This design was run with a modified .lib file in place of the original IHP SG13G2 PDK's. Gate delays, capacitances and power were changed (see the excerpt below), so these are not the results of the original IHP SG13G2. The PDK's .lef, .gds and wire RC files are unchanged.

**config.mk**
```make
export PLATFORM = ihp-sg13g2
export DESIGN_NAME = mic_ram_writer
export DESIGN_NICKNAME = d
export VERILOG_FILES = /design/src/rtl/mic_ram_pkg.sv /design/src/rtl/mic_rr_arbiter.sv /design/src/rtl/mic_ram_writer.sv
export SDC_FILE = /design/constraint.sdc
export NUM_CORES = 1
export LEC_CHECK = 0
export ABC_AREA = 1
export BUFFER_PORTS_ARGS = -buffer_cell sg13g2_buf_2
export CORE_MARGIN = 25
export CORE_UTILIZATION = 59
export DETAILED_ROUTE_END_ITERATION = 16
export HOLD_SLACK_MARGIN = 0.15
export LIB_FILES = /design/modified/sg13g2_stdcell_typ_1p20V_25C.lib
export PLACE_DENSITY = 0.88
export SLEW_MARGIN = 20
export SYNTH_ARGS = -nofsm -noshare
export SYNTH_HDL_FRONTEND = slang
export SYNTH_SLANG_ARGS = --single-unit
```
**constraint.sdc**
```tcl
create_clock -name clk -period 3.75 [get_ports clk]
set_input_delay 0.1875 -clock clk [delete_from_list [all_inputs] [get_ports clk]]
set_output_delay 0.1875 -clock clk [all_outputs]
set_load 0.02 [all_outputs]
```
**src/rtl/mic_ram_pkg.sv**
```systemverilog
// mic_ram_pkg
// Shared definitions for the microphone RAM writer:
//   - state_e      : write-scheduler states (FILL, STALL, HDR)
//   - HDR_MAGIC    : marker placed in the upper half of a half-buffer header word
//   - field widths : layout of the packed 32-bit RAM word
//   - pack_sample / pack_header : build the two kinds of RAM word
package mic_ram_pkg;

    typedef enum logic [1:0] {
        ST_FILL  = 2'd0,
        ST_STALL = 2'd1,
        ST_HDR   = 2'd2
    } state_e;

    localparam logic [15:0] HDR_MAGIC = 16'hA5A5;

    localparam int SAMPLE_W = 16;
    localparam int SEQ_W    = 8;
    localparam int MIC_ID_W = 4;
    localparam int WORD_W   = 32;

    // {frame_seq, 4'd0, mic_id, sample}
    function automatic logic [WORD_W-1:0] pack_sample(
        input logic [SEQ_W-1:0]    seq,
        input logic [MIC_ID_W-1:0] mic_id,
        input logic [SAMPLE_W-1:0] sample
    );
        return {seq, 4'd0, mic_id, sample};
    endfunction

    // {magic, 8'd0, frame_seq}
    function automatic logic [WORD_W-1:0] pack_header(
        input logic [SEQ_W-1:0] seq
    );
        return {HDR_MAGIC, 8'd0, seq};
    endfunction

endpackage

```
**src/rtl/mic_rr_arbiter.sv**
```systemverilog
// mic_rr_arbiter
// N-wide round-robin arbiter. The search starts at the channel after the
// last one granted; at most one grant per cycle.
// Ports:
//   clk      : clock
//   srst_i   : synchronous active-high reset (pointer back to channel 0)
//   en_i     : grant allowed this cycle
//   req_i    : request vector (one bit per channel)
//   gnt_o    : one-hot grant
//   idx_o    : encoded index of the granted channel
//   any_o    : a grant was issued this cycle
module mic_rr_arbiter #(
    parameter int N     = 2,
    parameter int IDX_W = 1
) (
    input  logic             clk,
    input  logic             srst_i,
    input  logic             en_i,
    input  logic [N-1:0]     req_i,
    output logic [N-1:0]     gnt_o,
    output logic [IDX_W-1:0] idx_o,
    output logic             any_o
);

    logic [IDX_W-1:0] ptr_q;
    logic [IDX_W-1:0] ptr_d;
    logic [IDX_W:0]   cand;

    // Walk the channels in order ptr, ptr+1, ... (mod N); first requester wins.
    always_comb begin
        gnt_o = '0;
        idx_o = '0;
        any_o = 1'b0;
        cand  = '0;
        for (int k = 0; k < N; k++) begin
            cand = {1'b0, ptr_q} + (IDX_W+1)'(k);
            if (cand >= (IDX_W+1)'(N)) begin
                cand = cand - (IDX_W+1)'(N);
            end
            if (!any_o && en_i && req_i[cand[IDX_W-1:0]]) begin
                any_o                    = 1'b1;
                gnt_o[cand[IDX_W-1:0]]   = 1'b1;
                idx_o                    = cand[IDX_W-1:0];
            end
        end
    end

    always_comb begin
        ptr_d = ptr_q;
        if (any_o) begin
            ptr_d = (idx_o == IDX_W'(N-1)) ? '0 : idx_o + 1'b1;
        end
    end

    always_ff @(posedge clk) begin
        if (srst_i) begin
            ptr_q <= '0;
        end else begin
            ptr_q <= ptr_d;
        end
    end

endmodule

```
**src/rtl/mic_ram_writer.sv**
```systemverilog
// mic_ram_writer
// Captures 16-bit decimation-filter outputs from MIC_N microphones,
// round-robin schedules them onto a single RAM write port and fills the RAM
// as two ping-pong half-buffers handed to the CPU with a ready/ack handshake.
// Optional feature: define MIC_RAM_WRITER_HEADER_EN to put a header word
// {16'hA5A5, 8'd0, frame_seq} at index 0 of every half-buffer.
// Ports:
//   clk, reset        : clock, synchronous active-high reset
//   enable            : capture enable; low = new samples ignored
//   mic_data          : channel j at [16j+15:16j]
//   mic_valid         : per-channel sample strobe
//   frame_ack         : one-cycle pulse, bit h releases half h
//   ram_address       : {half, index}
//   ram_chipselect    : mirrors ram_write
//   ram_write         : one-cycle write strobe
//   ram_writedata     : packed word
//   ram_byteenable    : always 4'hF
//   frame_ready       : bit h = half h full, awaiting ack
//   drop_count        : saturating count of discarded samples
//   overflow          : sticky, set on the first drop
module mic_ram_writer
    import mic_ram_pkg::*;
#(
    parameter int MIC_N  = 2,
    parameter int ADDR_W = 10
) (
    input  logic                  clk,
    input  logic                  reset,
    input  logic                  enable,
    input  logic [16*MIC_N-1:0]   mic_data,
    input  logic [MIC_N-1:0]      mic_valid,
    input  logic [1:0]            frame_ack,
    output logic [ADDR_W-1:0]     ram_address,
    output logic                  ram_chipselect,
    output logic                  ram_write,
    output logic [31:0]           ram_writedata,
    output logic [3:0]            ram_byteenable,
    output logic [1:0]            frame_ready,
    output logic [15:0]           drop_count,
    output logic                  overflow
);

    localparam int IW = ADDR_W - 1;
    localparam int GW = (MIC_N > 1) ? $clog2(MIC_N) : 1;
    localparam logic [IW-1:0] IDX_LAST = '1;

`ifdef MIC_RAM_WRITER_HEADER_EN
    localparam state_e ENTRY_ST = ST_HDR;
`else
    localparam state_e ENTRY_ST = ST_FILL;
`endif

    state_e                state_q, state_d;
    logic                  cur_half_q, cur_half_d;
    logic [IW-1:0]         idx_q, idx_d;
    logic [SEQ_W-1:0]      seq_q, seq_d;
    logic [1:0]            ready_q, ready_d;
    logic                  wr_q, wr_d;
    logic [ADDR_W-1:0]     addr_q, addr_d;
    logic [WORD_W-1:0]     wdata_q, wdata_d;
    logic [15:0]           drop_count_q, drop_count_d;
    logic                  overflow_q, overflow_d;

    logic [MIC_N-1:0]      pend_q, pend_d;
    logic [SAMPLE_W-1:0]   hold_q [MIC_N];
    logic [SAMPLE_W-1:0]   sample_in [MIC_N];

    logic [MIC_N-1:0]      new_valid;
    logic [MIC_N-1:0]      drop_vec;
    logic [MIC_N-1:0]      gnt;
    logic [GW-1:0]         gnt_idx;
    logic                  gnt_any;
    logic                  arb_en;
    logic                  stall_drop;
    logic                  other_free;
    logic [4:0]            drop_n;
    logic [16:0]           drop_sum;

    assign new_valid = mic_valid & {MIC_N{enable}};
    // The header cycle owns the write port, so nothing is granted then.
    assign arb_en    = (state_q != ST_HDR);

    mic_rr_arbiter #(
        .N     (MIC_N),
        .IDX_W (GW)
    ) u_arb (
        .clk    (clk),
        .srst_i (reset),
        .en_i   (arb_en),
        .req_i  (pend_q),
        .gnt_o  (gnt),
        .idx_o  (gnt_idx),
        .any_o  (gnt_any)
    );

    // Per-channel slicing and overwrite-drop detection. A new sample on a
    // channel whose pending sample is being granted this cycle is not a drop.
    for (genvar gi = 0; gi < MIC_N; gi++) begin : g_chan
        assign sample_in[gi] = mic_data[SAMPLE_W*gi +: SAMPLE_W];
        assign drop_vec[gi]  = new_valid[gi] & pend_q[gi] & ~gnt[gi];
    end

    assign pend_d = new_valid | (pend_q & ~gnt);

    always_ff @(posedge clk) begin
        if (reset) begin
            pend_q <= '0;
            for (int j = 0; j < MIC_N; j++) begin
                hold_q[j] <= '0;
            end
        end else begin
            pend_q <= pend_d;
            for (int j = 0; j < MIC_N; j++) begin
                if (new_valid[j]) begin
                    hold_q[j] <= sample_in[j];
                end
            end
        end
    end

    // Write scheduler
    always_comb begin
        state_d    = state_q;
        cur_half_d = cur_half_q;
        idx_d      = idx_q;
        seq_d      = seq_q;
        ready_d    = ready_q & ~frame_ack;
        wr_d       = 1'b0;
        addr_d     = addr_q;
        wdata_d    = wdata_q;
        stall_drop = 1'b0;
        // An ack arriving this cycle already frees the other half.
        other_free = ~ready_d[~cur_half_q];

        case (state_q)
            ST_FILL: begin
                if (gnt_any) begin
                    wr_d    = 1'b1;
                    addr_d  = {cur_half_q, idx_q};
                    wdata_d = pack_sample(seq_q, MIC_ID_W'(gnt_idx), hold_q[gnt_idx]);
                    idx_d   = idx_q + 1'b1;
                    if (idx_q == IDX_LAST) begin
                        // Setting the ready bit overrides a same-cycle ack.
                        ready_d[cur_half_q] = 1'b1;
                        seq_d               = seq_q + 8'd1;
                        if (other_free) begin
                            cur_half_d = ~cur_half_q;
                            idx_d      = '0;
                            state_d    = ENTRY_ST;
                        end else begin
                            state_d    = ST_STALL;
                        end
                    end
                end
            end

            ST_STALL: begin
                stall_drop = gnt_any;
                if (other_free) begin
                    cur_half_d = ~cur_half_q;
                    idx_d      = '0;
                    state_d    = ENTRY_ST;
                end
            end

`ifdef MIC_RAM_WRITER_HEADER_EN
            ST_HDR: begin
                wr_d    = 1'b1;
                addr_d  = {cur_half_q, {IW{1'b0}}};
                wdata_d = pack_header(seq_q);
                idx_d   = {{(IW-1){1'b0}}, 1'b1};
                state_d = ST_FILL;
            end
`endif

            default: begin
                state_d = ENTRY_ST;
            end
        endcase
    end

    // Several drops can happen in one cycle (one per channel plus a stalled grant).
    always_comb begin
        drop_n = '0;
        for (int j = 0; j < MIC_N; j++) begin
            drop_n = drop_n + 5'(drop_vec[j]);
        end
        drop_n       = drop_n + 5'(stall_drop);
        drop_sum     = {1'b0, drop_count_q} + 17'(drop_n);
        drop_count_d = drop_sum[16] ? 16'hFFFF : drop_sum[15:0];
        overflow_d   = overflow_q | (drop_n != 5'd0);
    end

    always_ff @(posedge clk) begin
        if (reset) begin
            state_q      <= ENTRY_ST;
            cur_half_q   <= 1'b0;
            idx_q        <= '0;
            seq_q        <= '0;
            ready_q      <= '0;
            wr_q         <= 1'b0;
            addr_q       <= '0;
            wdata_q      <= '0;
            drop_count_q <= '0;
            overflow_q   <= 1'b0;
        end else begin
            state_q      <= state_d;
            cur_half_q   <= cur_half_d;
            idx_q        <= idx_d;
            seq_q        <= seq_d;
            ready_q      <= ready_d;
            wr_q         <= wr_d;
            addr_q       <= addr_d;
            wdata_q      <= wdata_d;
            drop_count_q <= drop_count_d;
            overflow_q   <= overflow_d;
        end
    end

    assign ram_address    = addr_q;
    assign ram_write      = wr_q;
    assign ram_chipselect = wr_q;
    assign ram_writedata  = wdata_q;
    assign ram_byteenable = 4'hF;
    assign frame_ready    = ready_q;
    assign drop_count     = drop_count_q;
    assign overflow       = overflow_q;

endmodule
```
**ihp-sg13g2_excerpts/config.mk**
```make
# Some lines of ihp-sg13g2/config.mk
# A value set with ?= is a default, which the design's own settings replace.
export DONT_USE_CELLS += \
sg13g2_lgcp_1 \
sg13g2_sighold \
sg13g2_slgcp_1 \
sg13g2_dfrbp_2
export IO_PLACER_V ?= Metal2
export IO_PLACER_H ?= Metal3
export CORE_MARGIN ?= 17.5
export PLACE_DENSITY ?= 0.65
export MIN_ROUTING_LAYER    ?= Metal2
export MAX_ROUTING_LAYER    ?= Metal5
```
**ihp-sg13g2_excerpts/tech.lef**
```lef
# Some lines of ihp-sg13g2/lef/sg13g2_tech.lef
LAYER Metal2
  TYPE ROUTING ;
  DIRECTION VERTICAL ;
  PITCH 0.48 ;
  WIDTH 0.20 ;
END Metal2
LAYER Metal3
  TYPE ROUTING ;
  DIRECTION HORIZONTAL ;
  PITCH 0.42 ;
  WIDTH 0.20 ;
END Metal3
LAYER Metal4
  TYPE ROUTING ;
  DIRECTION VERTICAL ;
  PITCH 0.48 ;
  WIDTH 0.20 ;
END Metal4
LAYER Metal5
  TYPE ROUTING ;
  DIRECTION HORIZONTAL ;
  PITCH 0.42 ;
  WIDTH 0.20 ;
END Metal5
# Some lines of ihp-sg13g2/lef/sg13g2_stdcell.lef
SITE CoreSite
  CLASS CORE ;
  SIZE 0.48 BY 3.78 ;
END CoreSite
```
**ihp-sg13g2_excerpts/setRC.tcl**
```tcl
# Some lines of ihp-sg13g2/setRC.tcl
# Resistance in kohm and capacitance in pF, per um of wire. Final timing uses extracted values instead.
set_layer_rc -layer Metal2 -resistance 2.53519E-03 -capacitance 1.69121E-04
set_layer_rc -layer Metal3 -resistance 1.54329E-03 -capacitance 1.82832E-04
set_layer_rc -layer Metal4 -resistance 6.31424E-04 -capacitance 1.66454E-04
set_layer_rc -layer Metal5 -resistance 6.84051E-04 -capacitance 8.57431E-05
set_wire_rc -signal -resistance 2.07259E-03 -capacitance 1.73072E-04
set_wire_rc -clock -resistance 2.48603E-03 -capacitance 1.44812E-04
```
**ihp-sg13g2_excerpts/modified/cells.lib**
```liberty
/* modified .lib (not the original values) */
/* An excerpt, not the whole library; the values are the modified ones that the flow read. Cells:
   for some kinds of gate, the type with the most total area after synthesis of the first run. Some
   cells of the worst setup path after synthesis of the first run are included. Some of that path's
   arcs have their delay table, with only the index points near the path's slews and loads. Further
   tables are examples, with their first few index points only. Everything else is left out. */
/* /design/modified/sg13g2_stdcell_typ_1p20V_25C.lib (modified) */
library (sg13g2_stdcell_typ_1p20V_25C) {
  delay_model : table_lookup;
  capacitive_load_unit (1,pf);
  leakage_power_unit : "1pW";
  time_unit : "1ns";
  voltage_unit : "1V";
  input_threshold_pct_fall : 50;
  input_threshold_pct_rise : 50;
  nom_voltage : 1.2;
  output_threshold_pct_fall : 50;
  output_threshold_pct_rise : 50;
  slew_lower_threshold_pct_fall : 20;
  slew_lower_threshold_pct_rise : 20;
  slew_upper_threshold_pct_fall : 80;
  slew_upper_threshold_pct_rise : 80;
  power_lut_template (POWER_7x7ds1) {
    variable_1 : input_transition_time;
    variable_2 : total_output_net_capacitance;
  }
  lu_table_template (TIMING_DELAY_7x7ds1) {
    variable_1 : input_net_transition;
    variable_2 : total_output_net_capacitance;
  }
  power_lut_template (passive_POWER_7x1ds1) {
    variable_1 : input_transition_time;
  }
  cell (sg13g2_a21oi_1) {
    area : 9.072;
    cell_leakage_power : 211.782;
    pin (Y) {
      direction : "output";
      function : "!((A1*A2)+B1)";
      timing () {
        related_pin : "A1";
        timing_sense : negative_unate;
        timing_type : combinational;
        cell_rise (TIMING_DELAY_7x7ds1) {
          index_1 ("0.0186, 0.0966, 0.174");
          index_2 ("0.001, 0.0234");
          values ( \
            "0.0300225, 0.11437", \
            "0.0464946, 0.135144", \
            "0.0555114, 0.152609" \
          );
        }
      }
      internal_power () {
        related_pin : "B1";
        rise_power (POWER_7x7ds1) {
          index_1 ("0.0186, 0.0966, 0.174");
          index_2 ("0.001, 0.0234, 0.039");
          values ( \
            "0.00302055, 0.00362321, 0.00356762", \
            "0.00294049, 0.00328801, 0.00335271", \
            "0.0031479, 0.00318491, 0.00326505" \
          );
        }
      }
    }
    pin (A1) {
      direction : "input";
      capacitance : 0.00394824;
    }
    pin (A2) {
      direction : "input";
      capacitance : 0.00399483;
    }
    pin (B1) {
      direction : "input";
      capacitance : 0.00377056;
    }
  }
  cell (sg13g2_and2_1) {
    area : 9.072;
    cell_leakage_power : 174.765;
    pin (X) {
      direction : "output";
      function : "(A*B)";
      timing () {
        related_pin : "A";
        timing_sense : positive_unate;
        timing_type : combinational;
        cell_rise (TIMING_DELAY_7x7ds1) {
          index_1 ("0.0186, 0.0966");
          index_2 ("0.001, 0.0234");
          values ( \
            "0.0616567, 0.125626", \
            "0.0915931, 0.156468" \
          );
        }
      }
    }
    pin (A) {
      direction : "input";
      capacitance : 0.0032799;
    }
    pin (B) {
      direction : "input";
      capacitance : 0.00327159;
    }
  }
  cell (sg13g2_buf_1) {
    area : 7.2576;
    cell_leakage_power : 167.682;
    pin (X) {
      direction : "output";
      function : "A";
    }
    pin (A) {
      direction : "input";
      capacitance : 0.00215022;
    }
  }
  cell (sg13g2_buf_4) {
    area : 14.5152;
    pin (X) {
      direction : "output";
      function : "A";
      timing () {
        related_pin : "A";
        timing_sense : positive_unate;
        timing_type : combinational;
        cell_fall (TIMING_DELAY_7x7ds1) {
          index_1 ("0.0966, 0.174");
          index_2 ("0.001, 0.0936");
          values ( \
            "0.081873, 0.135345", \
            "0.10211, 0.157293" \
          );
        }
      }
    }
    pin (A) {
      direction : "input";
      capacitance : 0.00351704;
    }
  }
  cell (sg13g2_dfrbpq_1) {
    area : 48.9888;
    cell_leakage_power : 684.091;
    pin (Q) {
      direction : "output";
      function : "IQ";
      timing () {
        related_pin : "CLK";
        timing_sense : non_unate;
        timing_type : rising_edge;
        cell_rise (TIMING_DELAY_7x7ds1) {
          index_1 ("0.0186, 0.0966, 0.174");
          index_2 ("0.001, 0.0234, 0.039");
          values ( \
            "0.106292, 0.150658, 0.180113", \
            "0.13184, 0.176597, 0.206131", \
            "0.149295, 0.19397, 0.223496" \
          );
        }
      }
    }
    pin (CLK) {
      direction : "input";
      capacitance : 0.00387755;
      internal_power () {
        rise_power (passive_POWER_7x1ds1) {
          index_1 ("0.0186, 0.0966");
          values ( \
            "0.0160179, 0.0154577" \
          );
        }
      }
    }
    pin (D) {
      direction : "input";
      capacitance : 0.00198747;
    }
    pin (RESET_B) {
      direction : "input";
      capacitance : 0.00712132;
    }
    ff (IQ,IQN) {
      clear : "RESET_B'";
      clocked_on : "CLK";
      next_state : "D";
    }
  }
  cell (sg13g2_inv_1) {
    area : 5.4432;
    cell_leakage_power : 69.3035;
    pin (Y) {
      direction : "output";
      function : "!(A)";
      timing () {
        related_pin : "A";
        timing_sense : negative_unate;
        timing_type : combinational;
        cell_rise (TIMING_DELAY_7x7ds1) {
          index_1 ("0.0186, 0.0966");
          index_2 ("0.001, 0.0234, 0.039");
          values ( \
            "0.0228268, 0.0942356, 0.142232", \
            "0.0442151, 0.141391, 0.1913" \
          );
        }
      }
    }
    pin (A) {
      direction : "input";
      capacitance : 0.00395708;
    }
  }
  cell (sg13g2_nand2_1) {
    area : 7.2576;
    cell_leakage_power : 168.178;
    pin (Y) {
      direction : "output";
      function : "!(A*B)";
      internal_power () {
        related_pin : "B";
        rise_power (POWER_7x7ds1) {
          index_1 ("0.0186, 0.0966, 0.174");
          index_2 ("0.001, 0.0234, 0.039");
          values ( \
            "0.00224424, 0.00241398, 0.00238558", \
            "0.00206872, 0.00225736, 0.00226334", \
            "0.00220257, 0.00218641, 0.00222911" \
          );
        }
      }
    }
    pin (A) {
      direction : "input";
      capacitance : 0.00401144;
    }
    pin (B) {
      direction : "input";
      capacitance : 0.00413959;
    }
  }
  cell (sg13g2_nand4_1) {
    area : 10.8864;
    pin (Y) {
      direction : "output";
      function : "!(A*B*C*D)";
      timing () {
        related_pin : "A";
        timing_sense : negative_unate;
        timing_type : combinational;
        cell_fall (TIMING_DELAY_7x7ds1) {
          index_1 ("0.0186, 0.0966");
          index_2 ("0.001, 0.0234, 0.039");
          values ( \
            "0.0377139, 0.155899, 0.236752", \
            "0.0549673, 0.177871, 0.259027" \
          );
        }
      }
    }
    pin (A) {
      direction : "input";
      capacitance : 0.00399073;
    }
    pin (B) {
      direction : "input";
      capacitance : 0.00418437;
    }
    pin (C) {
      direction : "input";
      capacitance : 0.00421041;
    }
    pin (D) {
      direction : "input";
      capacitance : 0.00416908;
    }
  }
  cell (sg13g2_nor2_1) {
    area : 7.2576;
    cell_leakage_power : 140.97;
    pin (Y) {
      direction : "output";
      function : "!(A+B)";
    }
    pin (A) {
      direction : "input";
      capacitance : 0.00395288;
    }
    pin (B) {
      direction : "input";
      capacitance : 0.00379478;
    }
  }
  cell (sg13g2_nor2b_2) {
    area : 12.7008;
    pin (Y) {
      direction : "output";
      function : "!(A+!B_N)";
      timing () {
        related_pin : "A";
        timing_sense : negative_unate;
        timing_type : combinational;
        cell_rise (TIMING_DELAY_7x7ds1) {
          index_1 ("0.0186, 0.0966, 0.174");
          index_2 ("0.001, 0.0468, 0.078");
          values ( \
            "0.0248847, 0.135204, 0.208245", \
            "0.0415573, 0.163817, 0.236971", \
            "0.0499796, 0.191016, 0.265213" \
          );
        }
      }
    }
    pin (A) {
      direction : "input";
      capacitance : 0.00737315;
    }
    pin (B_N) {
      direction : "input";
      capacitance : 0.00348461;
    }
  }
  cell (sg13g2_o21ai_1) {
    area : 9.072;
    cell_leakage_power : 229.218;
    pin (Y) {
      direction : "output";
      function : "!((A1+A2)*B1)";
      timing () {
        related_pin : "A1";
        timing_sense : negative_unate;
        timing_type : combinational;
        cell_rise (TIMING_DELAY_7x7ds1) {
          index_1 ("0.0186, 0.0966, 0.174");
          index_2 ("0.001, 0.0234, 0.039");
          values ( \
            "0.0755309, 0.252699, 0.374012", \
            "0.107744, 0.289316, 0.410949", \
            "0.128689, 0.320654, 0.442733" \
          );
        }
      }
    }
    pin (A1) {
      direction : "input";
      capacitance : 0.00367499;
    }
    pin (A2) {
      direction : "input";
      capacitance : 0.00364125;
    }
    pin (B1) {
      direction : "input";
      capacitance : 0.0034985;
    }
  }
  cell (sg13g2_tiehi) {
    area : 7.2576;
    cell_leakage_power : 74.9053;
    pin (L_HI) {
      direction : "output";
      function : "1";
    }
  }
  cell (sg13g2_xnor2_1) {
    area : 14.5152;
    cell_leakage_power : 233.72;
    pin (Y) {
      direction : "output";
      function : "!(A^B)";
      timing () {
        related_pin : "A";
        timing_sense : non_unate;
        timing_type : combinational;
        cell_rise (TIMING_DELAY_7x7ds1) {
          index_1 ("0.0186, 0.0966, 0.174");
          index_2 ("0.001, 0.0234");
          values ( \
            "0.0402531, 0.137947", \
            "0.060634, 0.161751", \
            "0.0732949, 0.182312" \
          );
        }
      }
    }
    pin (A) {
      direction : "input";
      capacitance : 0.00770185;
    }
    pin (B) {
      direction : "input";
      capacitance : 0.00697098;
    }
  }
}
```
(results with the modified .lib)
; ---- After elaboration in Yosys (flattened, before gate mapping)
; Memories as Yosys holds them, arrays and structs flattened. A register that Yosys moved wholly into a read port is not among the register bits.
; Index checks and enable logic that the tools add are counted.
[totals]
output_inout_bits = 67
latch_bits = 0
ram_bits = 32
mem_count = 1
rom_bits = 0
inputBits = 39
reg_bits = 78
wordCells = 123
[mem_list]
columns = memory, depth, width, read_ports, rd_ports_with_merged_regs, write_ports, line_no
row1 = hold_q, 2, 16, 1, 1, 2, mic_ram_writer.sv:65  ; logic [SAMPLE_W-1:0] hold_q [MIC_N];
[classes]
div_mod_pow = 0
muxes = 51
multipliers = 0
n_reduce_logical = 16
addsub = 9
magnitude_cmp = 9
n_bitwise = 19
shift = 0
eq_ne = 6
[ops]
columns = op, count
row1 = 2-to-1 mux 16 bit, 3
row2 = 2-to-1 mux 9 bit, 4
row3 = 2-to-1 mux 1 bit, 30
row4 = case mux 9 bit (2 select lines), 1
row5 = adder 16 x 3 -> 17 bit, 1
row6 = 2-to-1 mux 2 bit, 8
row7 = AND reduction 3 bit, 4
row8 = adder 9 x 1 -> 9 bit (second input constant), 1
row9 = == test 9 bit (second input constant), 1
row10 = adder 8 x 1 -> 8 bit (second input constant), 1
row11 = less-than comparator 1 x 2 -> 1 bit (second input constant), 4
row12 = != test 2 bit (second input constant), 4
row13 = AND 2 bit, 3
row14 = logical AND 1 bit, 6
row15 = bitwise OR 2 bit, 3
row16 = nonzero test 5 bit, 1
row17 = AND 1 bit, 4
row18 = inverter 1 bit, 4
row19 = inverter 2 bit, 2
row20 = case mux 2 bit (2 select lines), 1
row21 = adder 2 x 1 -> 3 bit, 1
row22 = demux 1 bit (select 1 bit), 3
row23 = >= comparator 1 bit (second input constant), 3
row24 = bitwise OR 1 bit, 3
row25 = 13 further kinds, 14

; ---- Depth between registers and ports, before layout
; Gate-level depths: netlist of the first run.
[logic_depth]
word_depth = 16
depth_mapped = 23
ltp_nobuf = 23

; ---- By module
; A second synthesis of the first run with hierarchy kept.
[hier_totals]
cells_unflattened = 542
area_unflattened_um2 = 9110.1
[by_module_without_submodules]
columns = module, instances, area_per_inst_um2, cells_per_inst, seq_area_each_um2
row1 = mic_ram_writer, 1, 8955.8, 529, 5290.8
row2 = mic_rr_arbiter, 1, 154.2, 13, 49.0

; ---- Worst setup path before layout of the first run
; OpenSTA, ideal clock, no wires.
[synth_timing]
kind = input to register
start = in enable
end = reg drop_count_q[3] (netlist: drop_count[3])
cell_stages = 19
arrival_ps = 1475
setup_time_ps = 83
n_path_buf = 1
setup_slack_ps = 2192
t_required_ps = 3667
cell_sequence = nand2_2 > inv_1 > nand2_1 > nand2_2 > nand2_1 > nand2_1 > nand2_2 > nor2b_2 > nand2_1 > nand2_2 > nand4_1 > nor2b_2 > nand4_1 > nor2b_2 > nand4_1 > nor2b_2 > nand3_1 > buf_4 > a21oi_1
[synth_via]
elab_chain_cells = 7
word_cells_on_any_way = 9
cone_classes = add/sub (3) / mux (1) / bitwise (5)
[synth_rtl]
columns = item, line_no
row1 = from (decl), mic_ram_writer.sv:29  ; input logic enable,
row2 = AND 2 bit (*), mic_ram_writer.sv:79  ; assign new_valid = mic_valid & {MIC_N{enable}};
row3 = AND 1 bit (2 in series), mic_ram_writer.sv:100  ; assign drop_vec[gi] = new_valid[gi] & pend_q[gi] & ~gnt[gi];
row4 = adder 1 x 1 -> 2 bit (*), mic_ram_writer.sv:186  ; drop_n = drop_n + 5'(drop_vec[j]);
row5 = adder 2 x 1 -> 3 bit (*), mic_ram_writer.sv:188  ; drop_n = drop_n + 5'(stall_drop);
row6 = adder 16 x 3 -> 17 bit (*), mic_ram_writer.sv:189  ; drop_sum = {1'b0, drop_count_q} + 17'(drop_n);
row7 = 2-to-1 mux 16 bit (*), mic_ram_writer.sv:190  ; drop_count_d = drop_sum[16] ? 16'hFFFF : drop_sum[15:0];
row8 = to (signal assigned), mic_ram_writer.sv:215  ; drop_count_q <= drop_count_d;
row9 = to (decl), mic_ram_writer.sv:61  ; logic [15:0] drop_count_q, drop_count_d;
; Mark *: on every way between the ends. The rest lies on a longest branch, timed or not.
; A chain may end at the register's enable or synchronous reset.

; ---- Worst setup path in the final report of the first run
[layout_timing]
start = in mic_valid[0]
end = reg drop_count_q[0] (netlist: drop_count[0])
[layout_via]
elab_chain_cells = 7
[layout_rtl]
columns = item, line_no
row1 = from (decl), mic_ram_writer.sv:31  ; input logic [MIC_N-1:0] mic_valid,
row2 = AND 2 bit, mic_ram_writer.sv:79
row3 = AND 1 bit (2 in series), mic_ram_writer.sv:100
row4 = adder 1 x 1 -> 2 bit, mic_ram_writer.sv:186
row5 = adder 2 x 1 -> 3 bit, mic_ram_writer.sv:188
row6 = adder 16 x 3 -> 17 bit, mic_ram_writer.sv:189
row7 = 2-to-1 mux 16 bit, mic_ram_writer.sv:190
; Every way passes these cells.

; ---- Use of the excerpt's cells after synthesis of the first run
[synth_cells_by_type]
columns = cell, count, total_area_um2
row1 = dfrbpq_1, 109, 5339.8
row2 = a21oi_1, 83, 753.0
row3 = nand2_1, 64, 464.5
row4 = o21ai_1, 50, 453.6
row5 = inv_1, 57, 310.3
row6 = buf_1, 34, 246.8
row7 = nor2_1, 28, 203.2
row8 = xnor2_1, 10, 145.2
row9 = nor2b_2, 8, 101.6
row10 = nand4_1, 4, 43.5
row11 = buf_4, 1, 14.5
row12 = and2_1, 1, 9.1
row13 = tiehi, 1, 7.3
row14 = other types (13), 88, 967.1
row15 = all cells, 538, 9059.3

; ---- Slew, load and delay along the worst setup path after synthesis of the first run
; OpenSTA, ideal clock, no wires.
[synth_path_start]
kind = input to register
input_arrival_ns = 0.1875
[synth_arcs]
columns = cell, pins, edge_in_out, input_slew_ns, load_cap_pF, cell_delay_ns, out_arrival_ns
row1 = nand2_2, B -> Y, rise -> fall, 0.0000, 0.0155, 0.0386, 0.2261
row2 = inv_1, A -> Y, fall -> rise, 0.0363, 0.0082, 0.0525, 0.2786
row3 = nand2_1, B -> Y, rise -> fall, 0.0491, 0.0113, 0.0593, 0.3379
row4 = nand2_2, A -> Y, fall -> rise, 0.0519, 0.0157, 0.0349, 0.3728
row5 = nand2_1, A -> Y, rise -> fall, 0.0312, 0.0040, 0.0308, 0.4035
row6 = nand2_1, A -> Y, fall -> rise, 0.0246, 0.0118, 0.0370, 0.4405
row7 = nand2_2, A -> Y, rise -> fall, 0.0415, 0.0141, 0.0425, 0.4830
row8 = nor2b_2, A -> Y, fall -> rise, 0.0376, 0.0120, 0.0563, 0.5393
row9 = nand2_1, B -> Y, rise -> fall, 0.0567, 0.0076, 0.0505, 0.5898
row10 = nand2_2, A -> Y, fall -> rise, 0.0441, 0.0151, 0.0326, 0.6224
row11 = nand4_1, A -> Y, rise -> fall, 0.0316, 0.0141, 0.1101, 0.7325
row12 = nor2b_2, A -> Y, fall -> rise, 0.1265, 0.0151, 0.0847, 0.8172
row13 = nand4_1, A -> Y, rise -> fall, 0.0772, 0.0141, 0.1218, 0.9390
row14 = nor2b_2, A -> Y, fall -> rise, 0.1265, 0.0151, 0.0847, 1.0237
row15 = nand4_1, A -> Y, rise -> fall, 0.0772, 0.0141, 0.1218, 1.1456
row16 = nor2b_2, A -> Y, fall -> rise, 0.1265, 0.0081, 0.0650, 1.2105
row17 = nand3_1, A -> Y, rise -> fall, 0.0561, 0.0193, 0.1136, 1.3241
row18 = buf_4, A -> X, fall -> fall, 0.1197, 0.0436, 0.1127, 1.4368
row19 = a21oi_1, A1 -> Y, fall -> rise, 0.0410, 0.0020, 0.0385, 1.4753
[synth_capture]
arrival_ns = 1.4753
t_required_ns = 3.6675
setup_slack_ns = 2.1922

(results with the modified .lib)
==> results of run 1 <==
## sequential cells by signal, indices dropped and copies added (netlist names)
| register | cells |
|---|---|
| frame_ready | 2 |
| idx_q | 9 |
| cur_half_q | 1 |
| seq_q | 8 |
| drop_count | 16 |
| state_q | 1 |
| u_arb.ptr_q | 1 |
| pend_q | 2 |
| ram_writedata | 25 |
| ram_address | 10 |
| hold_q | 32 |
| ram_chipselect | 1 |
| overflow | 1 |
## layout by cell type, fill, tap and decap left out, types with 3 or more instances in the layout
cell type             count
sg13g2_tiehi            113
sg13g2_dfrbpq_1         109
sg13g2_buf_2             94
sg13g2_a21oi_1           83
sg13g2_nand2_1           64
sg13g2_inv_1             60
sg13g2_o21ai_1           50
sg13g2_dlygate4sd3_1     38
sg13g2_buf_1             34
sg13g2_nor2_1            28
sg13g2_nor2b_1           21
sg13g2_a21o_1            19
sg13g2_buf_8             16
sg13g2_nor3_1            15
sg13g2_xnor2_1           10
sg13g2_nor2b_2            8
sg13g2_tielo              7
sg13g2_nand2_2            6
sg13g2_xor2_1             6
sg13g2_nand3_1            5
sg13g2_nand2b_1           4
sg13g2_nand4_1            4
sg13g2_inv_2              3
## cell families (layout without fill, tap and decap cells)
family / count (synthesis) / in the layout / share of synthesized area, %
flip-flops: 109 / 109 / 58.9
other: 2 / 120 / 0.160
buffers and inverters: 98 / 246 / 7.33
XOR/XNOR: 16 / 16 / 2.56
AND/OR/NAND/NOR: 159 / 159 / 14.7
AO/OA/AOI/OAI: 154 / 154 / 16.3
## through the flow
step           cells  setup WS, ns  cell area [um2]
3_3_place_gp     746          1.94            10700
6_report         804          1.69            11700
2_1_floorplan    656          2.19             9920
5_1_grt          804          1.58            11700
3_5_place_dp     746          1.76            10700
4_1_cts          804          1.74            11700
## worst paths after layout
path,end,slack [ns]
setup / recovery,drop_count[0],1.69
hold / removal,ram_address[6],0.20
setup reg to reg,drop_count[0],1.81
hold reg to reg,ram_address[6],0.20
## routing by layer
metal	vias to the layer above	part of all wire, %
Metal5	-	0.075
Metal4	2	4.0
Metal3	121	40
Metal2	1924	56
Metal1	2229	-
## power by group through the flow
stage	sequential, W	combinational, W	clock [W]
2_1_floorplan	0.00241	0.000103	0
3_3_place_gp	0.00240	0.000186	0
3_5_place_dp	0.00240	0.000191	0
4_1_cts	0.00238	0.000236	0.000954
5_1_grt	0.00238	0.000259	0.000992
6_report	0.00238	0.000240	0.000946
## worst reg2reg max path, stage by stage (launching register included)
cell and delay (ns):
sg13g2_dfrbpq_1 0.16, sg13g2_inv_1 0.13, sg13g2_nor2_1 0.08, sg13g2_nand2_1 0.06
sg13g2_nand3_1 0.04, sg13g2_nand2_2 0.05, sg13g2_nor2b_2 0.06, sg13g2_nand2_1 0.06
sg13g2_nand2_2 0.04, sg13g2_nand4_1 0.14, sg13g2_nor2b_2 0.11, sg13g2_nand4_1 0.14
sg13g2_nor2b_2 0.10, sg13g2_nand4_1 0.15, sg13g2_nor2b_2 0.08, sg13g2_nand3_1 0.18
sg13g2_buf_1 0.19, sg13g2_a21oi_1 0.07
## repair_timing
item                                   CTS  global route
setup buffers                            0             0
hold buffers                            38             0
endpoints found under the hold margin   36             0
## cell type report
type / instances / area share, %
clock inverter: 3 / 0.139
clock buffer: 17 / 3.35
multi-input combinational: 329 / 26.0
tie: 120 / 7.44
sequential: 109 / 45.6
inverter: 60 / 2.83
timing repair buffer: 166 / 14.7
==> results.md, run 1 <==
- The standard cell with the maximum stage delay on the critical path is sg13g2_dlygate4sd3_1.
- Counting buffers and inverters, the worst setup path is 21 cells deep.
- The max-fanout violation count is 1.
- The critical path in this run is classified as in -> reg.
- The number of filler instances in the final layout is 586.
- In this run, the number of DRC markers left after iteration 0 of detailed routing was 252.
- The startpoint identified for the worst hold timing path is ram_address[6].
- The clock edge transition at the registers on the reported setup and hold paths is 0.03 ns.
- The worst setup path is captured at a register.
- The core region is 0.0149 mm2.
- By area the synthesized netlist is led by sg13g2_dfrbpq_1, sg13g2_a21oi_1, sg13g2_nand2_1.
- The wire length on Metal3 is 7.51 mm.
- The worst hold path passes through 2 cells.
- The required time of the worst setup path is 3.93 ns.
- The aggregate global-route resource usage is 8.38%.
- The net switching component of the power is 0.000447 W.
- The routed wire length is 18.6 mm.
- Counting along the longest clock path gives a buffer depth of 2.
- The worst-case clock skew is 0.00314 ns.
- 106 I/O pins were placed.
- Of all nets on the critical path, the largest fanout is 8.
- Traced cell by cell, the critical path runs through dlygate4sd3_1, buf_2, nand2_2, inv_1, nand2_1, nand2_2, nand2_1, nand2_1, nand2_2, nor2b_2, nand2_1, nand2_2, nand4_1, nor2b_2, nand4_1, nor2b_2, nand4_1, nor2b_2, nand3_1, buf_1, a21oi_1.
- The clock network is responsible for 26.5% of the overall power.
- The Metal4 track utilization from global routing is 0.246%.
- In the post-synthesis netlist, the cell with the most instances is sg13g2_dfrbpq_1.
- Dividing the detail-routed wire length by the instance count gives 23.2 um.
- The clock reaches the later pin of the worst-skew pair after 0.27 ns.
- The total negative slack is 0 ns.
- The repair_antennas step left the layout with diodes totalling 0.
- Combinational logic is responsible for 6.7% of the overall power.
- The number of buffers and inverters on the critical path is 4.
- At the end of the flow the core is filled with cells to 78.5%.
- In the final routing, the length of wire on Metal2 measures 10.4 mm.
- The tool flagged a number of max-cap violations equal to 0.
- The startpoint identified for the worst register-to-register timing path is state_q[0].
- Subtracting the final worst setup slack from the clock period gives 2.06 ns.
- Detailed placement finished with a half-perimeter wire length of 14.0 mm.
- The synthesized design spends more area on one cell type than any other, namely sg13g2_dfrbpq_1.
- TritonCTS built the clock tree.
- The part of the cycle the worst path needs is 54.9%.
- The die outline height is 174 um.
- The area of the mapped netlist is 0.00906 mm2.
- The number of pins exceeding their max-slew limit in the final report is 0.
- Setup violations remaining at the end of the flow were counted as 0.
- The count of nets after finishing is 842.
- The nature of the critical path startpoint is an input port.
- Routability-driven placement finished with a final weighted congestion of 0.520.
- The die boundary width is 174 um.
- The distinct cell type count after synthesis is 26.
- The total congestion overflow is 0.
- The count of port buffers added during placement is 94.
- For this run, the register share of the synthesized area comes to 58.9%.
- In this run switching power makes up 12.5% of total power.
- The first global-routing pass estimated 29.3 mm of wire.
- The area of the multi-input gates is 0.00304 mm2.
- The largest net degree at the start of global routing is 17.
- The flow ran to the end, but the final reports show violations.
- The design received a total of 0 well taps at floorplan.
- The tightest min-delay check is of the reg -> reg type.
- For the pin with the worst max-slew slack, the measured transition is 0.333 ns.
- Sequential cells burn 66.7% of the power.
- The synthesized instance count is 538.
- The dominant synthesized flop cell is sg13g2_dfrbpq_1.
- The number of global-route vias before repair is 4317.
- The total DRC errors in the routed layout is 0.
- The cell depth of the worst flop-to-flop path is 17.
- The final reports fail on max-fanout violations.
- The number of antenna violations at the first check in global routing was 0.
- The first detailed-routing pass took 4 iterations.
- For this run, the number of Yosys warnings is 1.
- The total power divided by cell area is 304 mW/mm2.
- The layout overhead on the synthesized area is 29.3%.
- The initial core utilization is 60.7%.
- The worst hold slack is 0.200 ns.
- The number of endpoints with negative hold slack in the final report is 0.
- The area of the die is 0.0302 mm2.
- Setup repair after global routing left no endpoint under its margin.
- For this design the static power due to leakage is 395 nW.
- In this run the number of H-tree levels came out at 4.
- In the final layout, the share of cells above drive strength 1 is 16.5%.
- Measured against its own limit, the worst slew margin works out to 86.7%.
- The count of nets left with antenna violations once routing finished came out at 0.
- The combined flip-flop and latch cell area is 0.00534 mm2.
- The buffer cell driving the clock tree root is sg13g2_buf_4.
- The arrival time of data at the critical path endpoint is 2.24 ns.
- The number of gates resized after CTS was 0.
- The Metal3 track demand over resource is 11.8%.
- Sorting the synthesized cells by how often they occur yields sg13g2_dfrbpq_1, sg13g2_a21oi_1, sg13g2_nand2_1.
- The maximum clock rate is 486 MHz.
- The post-layout total power is 0.00356 W.
- The placement row count is 32.
- The routed design uses 746 um of Metal4 wire.
- Global routing used 22.7% of the available Metal2 tracks.
- The average footprint of a synthesized cell is 16.8 um2.
- The average via count per standard cell is 5.32.
- The total CTS buffers is 17.
- The critical path launch point is mic_valid[0].
- The top cell family by delay on the critical path is simple AND/OR/NAND/NOR gates.
- IR analysis of the VDD net gives a maximum drop of 0.00661 V.
- For this design, the sink count on the clock tree is 109.
- The synthesis-stage register bit count is 109.
- The most heavily used metal layer in global routing is Metal2.
- The total vias in the final route is 4276.
- The internal power of the cells totals 0.00312 W.
- After synthesis, the largest area contributor takes up 58.9% of total cell area.
- For this run, the slowest stage of the critical path takes 0.29 ns.
No activity file was read; power rests on OpenSTA's default activity.
==> run 2: changes to the inputs <==
- CORE_UTILIZATION: 59 -> 55
- PLACE_DENSITY: 0.88 -> 0.83
- clock period: 3.75 -> 1.99 ns (I/O delays scaled with it)
(results with the modified .lib)
==> run 2 against run 1 <==
  * The flow still finishes with violations (max-fanout violations)
  * Die area is 5.2% higher
  * Via count is 4.1% lower
  * Utilization fell by 4.9 points
  * Global-route usage fell by 0.63 points
  * Routed wire length shrank 5.2%
  * Cell area barely moved
  * Sequential share of layout area about the same
  * Worst hold slack got worse by 0.0069 ns
  * Largest cell class unchanged
  * Critical path type is now reg -> reg
  * Combinational power up 86%
  * Clock-buffer cell count unchanged
==> results.md, run 2 (synthesized netlist as in run 1, its figures left out) <==
- The count of instances resized after the clock tree is built is 0 (unchanged).
- The worst-case clock skew was 0.00500 ns (+0.00186 ns).
- The number of iterations in the first detailed-routing pass was 4 (unchanged).
- The count of nets after finishing is 843 (+0.12%).
- The final critical path takes up 88.6% of the cycle.
- The clock edge transition at the registers on the reported setup and hold paths was 0.03 ns (about the same).
- The flow ran to the end, but the final reports show violations.
- The number of H-tree levels is 4 (unchanged).
- The number of pins exceeding their max-slew limit in the final report is 0 (unchanged).
- The wire length on Metal3 is 7.12 mm (-5.2%).
- The max-capacitance violation count is 0 (unchanged).
- The global-route wire length before repair is 27.8 mm (-5.3%).
- hold_q holds more flip-flops than any other register.
- The total negative slack is 0 ns (unchanged).
- The total congestion overflow is 0 (unchanged).
- The maximum clock path buffer count came to 2 (unchanged).
- The total CTS buffers is 17 (unchanged).
- The worst path needs 1.76 ns of the cycle, external delays included.
- The slew at the pin closest to its max-slew limit is 0.271 ns (-0.0623 ns).
- The number of antenna violations at the first check in global routing is 0 (unchanged).
- The number of filler instances in the final layout was 735 (+25%).
- The startpoint of the most critical register-to-register path is state_q[0].
- The number of DRC violations after detailed-routing iteration 0 came to 199 (-21%).
- The layout overhead on the synthesized area is 29.4% (about the same).
- The routability congestion estimate was 0.518 (-0.38%).
- The initial core utilization is 56.9% (-3.8 points).
- The final-report setup violation count was 0 (unchanged).
- The antenna diode count is 0 (unchanged).
- The kind of end point of the critical path is a register.
- The largest net degree at the start of global routing is 17 (unchanged).
- The placement row count is 33 (+3.1%).
- The number of tap cells added at floorplan is 0 (unchanged).
- The post-route worst setup slack was 0.226 ns (-1.47 ns).
- The setup slack after placement came to 0.247 ns (-1.51 ns).
- The die boundary width was 178 um (+2.5%).
- The buffer cell driving the clock tree root is sg13g2_buf_4.
- The detailed-placement wirelength estimate came to 13.9 mm (-0.72%).
- The count of port buffers added during placement is 94 (unchanged).
- The total leakage power is 453 nW (+15%).
- The maximum clock rate is 567 MHz.
- The number of top-level design ports was 106 (unchanged).
- The flip-flop count of the largest register, all copies and words added is 32 (unchanged).
- The total power divided by cell area is 572 mW/mm2 (+88%).
- The routed wire length per instance is 21.9 um (-5.3%).
- The max-fanout violation count is 1 (unchanged).
- The worst slew slack as a fraction of its limit is 89.2% (+2.5 points).
- The aggregate global-route resource usage is 7.76% (-0.63 points).
- The total vias in the final route came to 4102 (-4.1%).
- The clock tree from TritonCTS is built.
- The TritonCTS sink count is 109 (unchanged).
- The routed wire length is 17.7 mm (-5.2%).
- The remaining antenna violation count after routing is 0 (unchanged).
- Leaving out fill and tap cells, the most frequent cell in the layout is sg13g2_tiehi.
- The die outline height is 178 um (+2.5%).
- The number of endpoints with negative hold slack in the final report is 0 (unchanged).
- The arrival time of data at the critical path endpoint was 1.94 ns (-0.30 ns).
- The Metal4 wirelength from detailed routing came to 473 um (-37%).
- The maximum fanout encountered on the critical timing path was 8 (unchanged).
- In this run the most critical hold path is launched from enable.
- The number of global-route vias before repair is 4305 (-0.28%).
- The top cell types in the final layout, fill and taps aside, are sg13g2_tiehi, sg13g2_dfrbpq_1, sg13g2_buf_2.
- The floorplan core area was 0.0159 mm2 (+6.7%).
- The clock latency on the worst-skew pair is 0.26 ns (about the same).
- Setup repair after global routing left no endpoint under its margin.
- The critical path starts at state_q[0].
- The total DRC errors in the routed layout is 0 (unchanged).
- By startpoint and endpoint, the worst setup path is classified as reg -> reg.
- In this run the worst hold path is classified as in -> reg.
- STA classifies the critical path startpoint as a register.
- The required time of the worst setup path came to 2.17 ns (-1.76 ns).
- The area of the die is 0.0318 mm2 (+5.2%).
- The sum of routed wire segments on Metal2 is 10.1 mm (-2.8%).
- The number of buffers inserted by post-CTS setup repair is 0 (unchanged).
- The checks that failed: max-fanout violations.
- The average via count per standard cell came to 5.10 (-4.2%).
- The worst supply voltage drop on vdd is 0.00749 V (+13%).
- The fraction of layout instances using a drive strength above 1 came to 16.5% (-0.021 points).
## run 2: cell types whose count changed in the layout (fill, tap and decap cells not counted)
cell / change
sg13g2_buf_1: +1
## run 2: what timing repair did
action,4_1_cts,5_1_grt
hold buffers,38,0
endpoints found under the setup margin,0,0
endpoints found under the hold margin,45,0
## run 2: final timing paths
path / end / slack (ns) / cells after the start
setup / recovery: drop_count[7] / 0.23 / 17
hold / removal: hold_q[0][11] / 0.19 / 5
setup reg to reg: drop_count[7] / 0.23 / 17
hold reg to reg: ram_writedata[16] / 0.20 / 2
## run 2: final cells by class
cell class	count	area, um2	area share [%]
Timing Repair Buffer	167	1730	14.7
Clock inverter	3	16.3	0.139
Tie cell	120	871	7.43
Multi-Input combinational cell	329	3040	25.9
Sequential cell	109	5340	45.6
Inverter	60	332	2.83
Clock buffer	17	392	3.34
## run 2: layer usage
layer / track usage [%] / vias up / share of wire [%]
Metal1: - / 2239 / -
Metal2: 21.0 / 1779 / 57
Metal3: 11.1 / 84 / 40
Metal4: 0.0717 / 0 / 2.7
Metal5: 0 / - / 0
## run 2: critical path: stages, from the launching register on
cell and delay, ns:
sg13g2_dfrbpq_1 0.17, sg13g2_inv_1 0.13, sg13g2_nor2_1 0.08, sg13g2_nand2_1 0.06, sg13g2_nand3_1 0.04, sg13g2_nand2_2 0.05
sg13g2_nor2b_2 0.06, sg13g2_nand2_1 0.07, sg13g2_nand2_2 0.04, sg13g2_nand4_1 0.12, sg13g2_nor2b_2 0.09, sg13g2_nand4_1 0.13
sg13g2_nor2b_2 0.09, sg13g2_nand4_1 0.13, sg13g2_nor2b_2 0.08, sg13g2_nand3_1 0.10, sg13g2_buf_1 0.16, sg13g2_a21oi_1 0.07
## run 2: stage by stage
stage / total power [W] / std cells / util (%) / cell area (um2) / hold WS (ns)
6_report: 0.00670 / 805 / 73.6 / 11700 / 0.193
5_1_grt: 0.00685 / 805 / 73.6 / 11700 / 0.189
4_1_cts: 0.00672 / 805 / 73.6 / 11700 / 0.177
3_5_place_dp: 0.00488 / 747 / 67.1 / 10700 / 0.194
3_3_place_gp: 0.00487 / 747 / 67.1 / 10700 / 0.194
2_1_floorplan: 0.00474 / 656 / - / 9920 / 0.182
## run 2: report_power, final
part / switching [W] / total [W] / internal, W
clock: 0.000584 / 0.00177 / 0.00119
sequential: 0.0000338 / 0.00448 / 0.00445
combinational: 0.000207 / 0.000446 / 0.000239
total: 0.000825 / 0.00670 / 0.00587
